**src/rtl/state_control.sv**
```systemverilog
// Top-level sequencing FSM: IDLE -> INIT -> RUN -> DONE, handshaking on a level start
// request and a datapath finish indication; the state code is exported for enable decode.
`timescale 1ns/1ps
module state_control (
  input  logic       clk,
  input  logic       rst_n,
  input  logic       start,
  input  logic       finish,
  output logic       done,
  output logic [2:0] state
);

  localparam int unsigned StateW = 3;

  typedef enum logic [StateW-1:0] {
    IDLE = 3'd0,
    INIT = 3'd1,
    RUN  = 3'd2,
    DONE = 3'd3
  } state_e;

  // Raw code register so that illegal encodings remain representable and recoverable.
  logic [StateW-1:0] state_q, state_d;
  logic              done_q, done_d;

  always_ff @(posedge clk or negedge rst_n) begin
    if (!rst_n) begin
      state_q <= StateW'(IDLE);
      done_q  <= 1'b0;
    end else begin
      state_q <= state_d;
      done_q  <= done_d;
    end
  end

  always_comb begin
    state_d = state_q;
    done_d  = 1'b0;
    case (state_q)
      StateW'(IDLE): if (start)  state_d = StateW'(INIT);
      StateW'(INIT):             state_d = StateW'(RUN);
      StateW'(RUN):  if (finish) state_d = StateW'(DONE);
      StateW'(DONE): if (!start) state_d = StateW'(IDLE);
      default:                   state_d = StateW'(IDLE);
    endcase
    // done tracks the next state so it flips on the same edge as the state code.
    done_d = (state_d == StateW'(DONE));
  end

  assign state = state_q;
  assign done  = done_q;

endmodule

```
**config.mk**
```make
export PLATFORM = ihp-sg13g2
export DESIGN_NAME = state_control
export DESIGN_NICKNAME = d
export VERILOG_FILES = /design/src/rtl/state_control.sv
export SDC_FILE = /design/constraint.sdc
export NUM_CORES = 1
export LEC_CHECK = 0
export BUFFER_PORTS_ARGS = -buffer_cell sg13g2_buf_2
export CAP_MARGIN = 20
export CORE_AREA = 20 20 83 86
export CTS_BUF_LIST = sg13g2_buf_4 sg13g2_buf_8
export DETAILED_ROUTE_END_ITERATION = 8
export DIE_AREA = 0 0 103 106
export GPL_TIMING_DRIVEN = 1
export SKIP_CTS_REPAIR_TIMING = 1
export SYNTH_ARGS = -nofsm -noshare
export SYNTH_HDL_FRONTEND = slang
export SYNTH_SLANG_ARGS = --single-unit
```
**constraint.sdc**
```tcl
create_clock -name clk -period 0.95 [get_ports clk]
set_input_delay 0.095 -clock clk [delete_from_list [all_inputs] [get_ports clk]]
set_output_delay 0.095 -clock clk [all_outputs]
set_load 0.05 [all_outputs]
```
==> results of run 1 <==
## layout make-up
cell class | count | area, sq um | share of cell area (%)
Multi-Input combinational cell | 8 | 98.0 | 27.6
Sequential cell | 3 | 147 | 41.3
Clock buffer | 3 | 43.5 | 12.2
Timing Repair Buffer | 6 | 54.4 | 15.3
Tie cell | 1 | 7.26 | 2.04
Clock inverter | 1 | 5.44 | 1.53
## state kept, by name, summed over array words and instances (netlist names)
name,flops
state,2
done,1
## power groups by stage
| stage | registers (uW) | clock network, uW | logic, uW |
|---|---|---|---|
| final | 286 | 161 | 219 |
| after global routing | 296 | 172 | 233 |
| after CTS | 289 | 165 | 223 |
| after detailed placement | 290 | 0 | 222 |
| after global placement | 284 | 0 | 218 |
| after floorplan | 372 | 0 | 71.8 |
## synth_stat cells, drive strengths merged
master / number / share of area (%)
and2: 2 / 7.0
dfrbpq: 3 / 57
tielo: 1 / 2.8
nor2: 1 / 2.8
mux2: 3 / 21
a21oi: 1 / 3.5
buf: 1 / 2.8
nor2b: 1 / 3.5
## worst min-delay path by stage
stage | end | depth (start not counted) | slack (ps) | startpoint
floorplan | done | 0 | 190 | rst_n
global placement | state[0] | 1 | 280 | rst_n
detailed placement | state[0] | 1 | 280 | rst_n
CTS | state[0] | 1 | 120 | rst_n
global route | done | 1 | 120 | rst_n
finish | state[0] | 1 | 120 | rst_n
## per-stage QoR
stage                     setup WS (ps)  instances  cell area [sq um]
after floorplan                     176         13                259
after global placement              327         18                307
after detailed placement            295         18                307
after CTS                           271         22                356
after global routing                246         22                356
final                               285         22                356
## layer usage
layer   GRT usage, %  vias up  share of wire [%]  routed length, microns
Metal4             0        0                  0                       0
Metal5             0        -                  0                       0
Metal3          1.35        0                 43                     246
Metal1             -       61                  -                       -
Metal2          2.71       30                 57                     321
## kinds of logic (layout without fill, tap and decap cells)
group,Yosys count,in the layout
AND/OR/NAND/NOR,4,4
multiplexers,3,3
flip-flops,3,3
other,1,1
AO/OA/AOI/OAI,1,1
buffers and inverters,1,10
## cell usage in the layout (no fill, tap or decap)
master	Yosys	final
and2_1	2	2
nor2b_1	1	1
a21oi_1	1	1
buf_2	0	6
dfrbpq_1	3	3
tielo	1	1
mux2_1	3	3
inv_1	0	1
nor2_1	1	1
buf_4	0	3
==> results.txt, run 1 <==
----------------------------------------------------
[Status]
  Status ... finished, final reports clean

[Floorplanning]
  Area of the core region ... ~3800 sq um
  Top-Level Pins ... 8
  Overall die height ... 106 microns
  Initial Utilization ... 6.87%
  Die width ... 103 microns
  Well-tap cell count ... 0
  Std-Cell Rows ... 16
  Total Die Area ... between 10,000 and 15,000 sq um

[Pwr]
  P_int ... between 400 and 500 uW
  Power share of the combinational group ... about a third
  Switching component of the power ... 212 uW
  Relative contribution of the clock network to total power ... 24.1%
  Total Power Consumption ... 666 uW
  Relative contribution of sequential cells to total power ... between 40% and 50%
  Share of total power consumed by net switching ... 31.8%
  Worst IR Drop VDD ... 0.938 mV
  Power per Cell Area ... 1870 nW/um^2
  Leakage power summed over all cells ... 0.212 uW

[Synth]
  Compound-cell area share of the yosys netlist ... between 3 and 4%
  Main combinational cell family by area after synthesis ... multiplexers
  Number of flip-flops and latches in the synthesized netlist ... 3
  Post-synthesis instance area ... 259 sq um
  Post-synthesis share of cell area spent on xor and xnor gates ... 0%
  Count of mapped cells out of synthesis ... 13
  Count of different cell masters after synthesis ... 8
  Portion of netlist area occupied by mux cells ... 21.0%
  Total number of yosys warnings ... 1
  Average footprint of a synthesized cell ... 20.0 sq um
  Net Count, Synth ... 17
  Share of synthesized area occupied by flip-flops and latches ... between 50% and 60%
  Area fraction in and, or, nand and nor cells after synthesis ... 13.3%

[Clock network]
  CTS tree ... done
  Clock Pin Slew Worst Setup and Hold Paths ... ~30 ps
  Root buf cell ... buf_4
  Number of buffers added by the clock tree synthesis step ... 3
  Level count of the clock H-tree ... 1
  Clock Latency Late Sink ... 150 ps
  Number of clock sinks ... 3
  Worst-case clock buffer depth ... 2

[Route]
  Post-detailed-routing wire length ... roughly 570 microns
  # DRC ... 0
  Violation count after the first detailed-route iteration ... 1
  Vias per cell ... 4.14
  Vias after detailed routing ... between 90 and 100
  Pre-Repair DR Iteration Count ... 2
  Post-DRT Antenna Nets ... 0
  Routed len/inst ... about 26 microns

[Worst setup path]
  Critical Path, Cell by Cell ... buf_2
  Crit. path cell count ... 1
  Critical Path End Type ... primary output
  Worst setup endpoint ... state[1]
  Worst stage delay on the critical path ... ~240 ps
  Worst Path Arrival ... 570 ps
  Endpoint of the worst register-to-register path ... state[0]
  Number of buffers and inverters on the critical path ... 1
  Worst Setup Start Kind ... flop
  Path type of the worst setup path ... flop to primary output
  Launching point of the worst reg2reg path ... state[1]
  Critical-path maximum fanout ... 6
  Critical Path Source ... state[1]
  Worst Reg2Reg Path Length in Cells ... 2
  Worst path slowest cell ... dfrbpq_1
  Reg2reg setup slack ... about 300 ps
  Required time reported for the critical path endpoint ... ~850 ps
  Worst path top cell family by delay ... flip-flops

[STA]
  Slew at the pin closest to its max-slew limit ... 119 ps
  Max-fanout violation count ... 0
  Total of endpoints with negative setup slack in the final report ... 0
  Maximum clock skew at final layout ... 0.465 ps
  Number of hold-slack violations in the final timing report ... 0
  Final Critical Period ... ~670 ps
  Setup TNS ... 0 ps
  Worst Hold Slack ... about 120 ps
  Number of pins exceeding their max-slew limit in the final report ... 0
  Period utilization ... 70.0%
  Setup repair after global routing missed its margin ... false
  Max-Slew Margin vs Limit ... 95.3%
  Max Freq ... 1.50 GHz

[Global route]
  Global-route wire length before repair ... just over 900 microns
  Total global routing overflow ... 0
  Vias in the first global route ... 117
  Largest net degree at the start of global routing ... 7
  Number of antenna violations at the first check in global routing ... 0
  All-layer global routing usage ... 0.963%

[Run]
  Number of maximum-capacitance violations ... 0

[Worst hold path]
  Kind of path behind the tightest hold check ... input pin to asynchronous set/reset pin

[Final layout]
  Layout area overhead ... 37.1%
  Fraction of layout cells with a size suffix above 1 ... 40.9%
  Count of inserted antenna diode cells ... 0
  Total Nets Final ... 27
  Count of filler cells inserted in the layout ... ~300
  Final core area utilization ... 9.42%

[Placed design]
  PortBufs ... 6
  Routability Congestion ... ~0.51

----------------------------------------------------
No activity file was read; power rests on OpenSTA's default activity.
==> inputs of run 2 (changes only) <==
--- a/config.mk
+++ b/config.mk
@@ -5,6 +5,7 @@
 export SDC_FILE = /design/constraint.sdc
 export NUM_CORES = 1
 export LEC_CHECK = 0
+export ABC_AREA = 1
 export BUFFER_PORTS_ARGS = -buffer_cell sg13g2_buf_2
 export CAP_MARGIN = 20
 export CORE_AREA = 20 20 83 86
==> constraint.sdc (replaced) <==
create_clock -name clk -period 0.8 [get_ports clk]
set_input_delay 0.08 -clock clk [delete_from_list [all_inputs] [get_ports clk]]
set_output_delay 0.08 -clock clk [all_outputs]
set_load 0.05 [all_outputs]
==> results.txt, run 2 <==
----------------------------------------------------
[Clock network]
  Root buf cell ... buf_4
  Clock Pin Slew Worst Setup and Hold Paths ... 30 ps (about the same)
  Clock Latency Late Sink ... 150 ps (about the same)
  CTS tree ... done
  Level count of the clock H-tree ... 1 (unchanged)
  Worst-case clock buffer depth ... 2 (unchanged)
  Number of buffers added by the clock tree synthesis step ... 3 (unchanged)
  Number of clock sinks ... 3 (unchanged)

[Route]
  Vias after detailed routing ... 105 (+15%)
  Pre-Repair DR Iteration Count ... 2 (unchanged)
  Detail Route Metal4 WL ... 0 microns (unchanged)
  Metal2 WL ... 321 microns (unchanged)
  Vias per cell ... 4.20 (+1.5%)
  # DRC ... 0 (unchanged)
  Post-DRT Antenna Nets ... 0 (unchanged)
  Wire length on Metal3 ... 185 microns (-25%)
  Top metal layer carrying routed signals ... Metal3
  Post-detailed-routing wire length ... 507 microns (-11%)
  Routed len/inst ... 20.3 microns (-21%)
  Violation count after the first detailed-route iteration ... 2 (+1)

[Synth]
  Most instantiated library cell after synthesis ... dfrbpq_1
  Count of different cell masters after synthesis ... 10 (+2)
  Number of flip-flops and latches in the synthesized netlist ... 3 (unchanged)
  Top cells by area in the synthesized netlist ... dfrbpq_1 (58%), nand2_2 (8.6%), inv_2 (5.7%), nand2_1 (5.7%), nand3b_1 (5.0%)
  Share of synthesized area occupied by flip-flops and latches ... 57.9% (+1.2 points)
  Total number of yosys warnings ... 1 (unchanged)
  Post-synth top area share ... 57.9% (+1.2 points)
  Net Count, Synth ... 20 (+3)
  Count of mapped cells out of synthesis ... 16 (+3)
  Commonest cells post-synth ... dfrbpq_1 (3), inv_1 (2), inv_2 (2), nand2_1 (2), nand2_2 (2)
  Post-synthesis instance area ... 254 sq um (-2.1%)
  Leading register cell type out of synthesis ... dfrbpq_1
  Average footprint of a synthesized cell ... 15.9 sq um (-20%)
  Largest area contributor in the netlist ... dfrbpq_1

[STA]
  Maximum clock skew at final layout ... 0.412 ps (-0.0524 ps)
  Number of pins exceeding their max-slew limit in the final report ... 0 (unchanged)
  Setup repair after global routing missed its margin ... false
  Period utilization ... 77.3%
  Max-fanout violation count ... 0 (unchanged)
  Total of endpoints with negative setup slack in the final report ... 0 (unchanged)
  Max Freq ... approximately 1.6 GHz
  Setup TNS ... 0 ps (unchanged)
  Slew at the pin closest to its max-slew limit ... 118 ps (-0.449 ps)
  Final Critical Period ... 618 ps
  Smallest setup slack after layout ... 182 ps (-103 ps)
  Number of hold-slack violations in the final timing report ... 0 (unchanged)
  Max-Slew Margin vs Limit ... 95.3% (about the same)

[Final layout]
  Count of inserted antenna diode cells ... 0 (unchanged)
  Count of filler cells inserted in the layout ... 293 (-1.7%)
  Commonest cells after routing, fill and taps aside ... buf_2 (6), inv_1 (3), buf_4 (3), dfrbpq_1 (3)
  Most frequent standard cell in the layout excluding fill and tap cells ... buf_2
  Final core area utilization ... 9.28% (-0.14 points)
  Layout area overhead ... 37.9%
  Fraction of layout cells with a size suffix above 1 ... 52.0% (+11 points)
  Layout Cell Area excl Fill ... 350 sq um (-1.5%)
  Max reg flops ... 2 (unchanged)
  Total Nets Final ... 30 (+11%)

[Floorplanning]
  Top-Level Pins ... 8 (unchanged)
  Std-Cell Rows ... 16 (unchanged)
  Area of the core region ... 3770 sq um (unchanged)
  Initial Utilization ... 6.73% (-0.14 points)
  Die width ... 103 microns (unchanged)
  Overall die height ... 106 microns (unchanged)
  Well-tap cell count ... 0 (unchanged)
  Total Die Area ... 10,900 sq um (unchanged)

[Global route]
  Number of antenna violations at the first check in global routing ... 0 (unchanged)
  Total global routing overflow ... 0 (unchanged)
  All-layer global routing usage ... 0.828% (-0.13 points)
  Vias in the first global route ... 108 (-7.7%)
  Global-route wire length before repair ... 770 microns (-16%)
  Largest net degree at the start of global routing ... 6 (-1)

[Placed design]
  PortBufs ... 6 (unchanged)
  Worst Setup Slack post-DPL ... 249 ps (-46.5 ps)
  Routability Congestion ... 0.453 (-10%)
  Half-perimeter wire length after detailed placement ... 448 microns
  Post-placement cell area ... 301 sq um (-1.8%)

[Worst setup path]
  Reg2reg setup slack ... 260 ps (-40 ps)
  Worst Reg2Reg Path Length in Cells ... 4 (+2)
  Path type of the worst setup path ... flop to primary output
  Number of buffers and inverters on the critical path ... 1 (unchanged)
  Worst Setup Start Kind ... flop
  Worst path slowest cell ... dfrbpq_1
  Required time reported for the critical path endpoint ... 720 ps (-130 ps)
  Endpoint of the worst register-to-register path ... state[0]
  Critical Path End Type ... primary output
  Launching point of the worst reg2reg path ... state[0]
  Worst Path Arrival ... 540 ps (-30 ps)
  Critical Path, Cell by Cell ... buf_2
  Worst stage delay on the critical path ... 220 ps (-20 ps)
  Critical-path maximum fanout ... 5 (-1)
  Worst path top cell family by delay ... flip-flops

[Worst hold path]
  Kind of path behind the tightest hold check ... input pin to asynchronous set/reset pin

[Pwr]
  Power per Cell Area ... 2290 nW/um^2 (+22%)
  Worst IR Drop VDD ... 2.30 mV (+140%)
  Total Power Consumption ... 801 uW (+20%)
  Leakage power summed over all cells ... 0.213 uW (+0.34%)

[Status]
  Status ... finished, final reports clean

[Run]
  Number of maximum-capacitance violations ... 0 (unchanged)

----------------------------------------------------
run 2: power breakdown:
group	internal, uW	switching [uW]
clock	140	46.2
combinational	78.9	190
sequential	308	38.2
run 2: worst reg2reg max path, stage by stage, from the launching register on:
cell	delay (ps)
dfrbpq_1	210
inv_2	60
nand2_2	30
nand3_1	80
nand2_1	50
run 2: cells by family after synthesis:
| group | count (synthesis) | synth area share [%] |
|---|---|---|
| and+or+nand+nor | 6 | 22.9 |
| buffers and inverters | 5 | 12.9 |
| DFF | 3 | 57.9 |
| AOI/OAI and AO/OA | 1 | 3.57 |
| other | 1 | 2.86 |
run 2: through the flow:
| stage | cells | hold slack [ps] |
|---|---|---|
| floorplan | 16 | 177 |
| global placement | 21 | 265 |
| detailed placement | 21 | 268 |
| CTS | 25 | 112 |
| global route | 25 | 111 |
| finish | 25 | 113 |
run 2: worst max path at each step:
stage          startpoint  endpoint  slack [ps]  cells after the start
2_1_floorplan    state[0]  state[0]         130                      4
3_3_place_gp     state[0]  state[0]         280                      4
3_5_place_dp     state[0]  state[0]         250                      4
4_1_cts          state[0]  state[0]         170                      1
5_1_grt          state[1]  state[1]         140                      1
6_report         state[1]  state[1]         180                      1
run 2: layout make-up:
class	instances	area [sq um]	area share, %
multi-input cells	7	67.1	19.2
tie cells	1	7.26	2.07
clock buffers	3	43.5	12.4
inverters	4	25.4	7.25
clock inverters	1	5.44	1.55
flip-flops and latches	3	147	42.0
repair buffers	6	54.4	15.5
run 2: metal layers:
metal   vias up  global-route usage, %
Metal1       64                      -
Metal2       41                   2.34
Metal3        0                   1.15
Metal4        0                      0
Metal5        -                      0
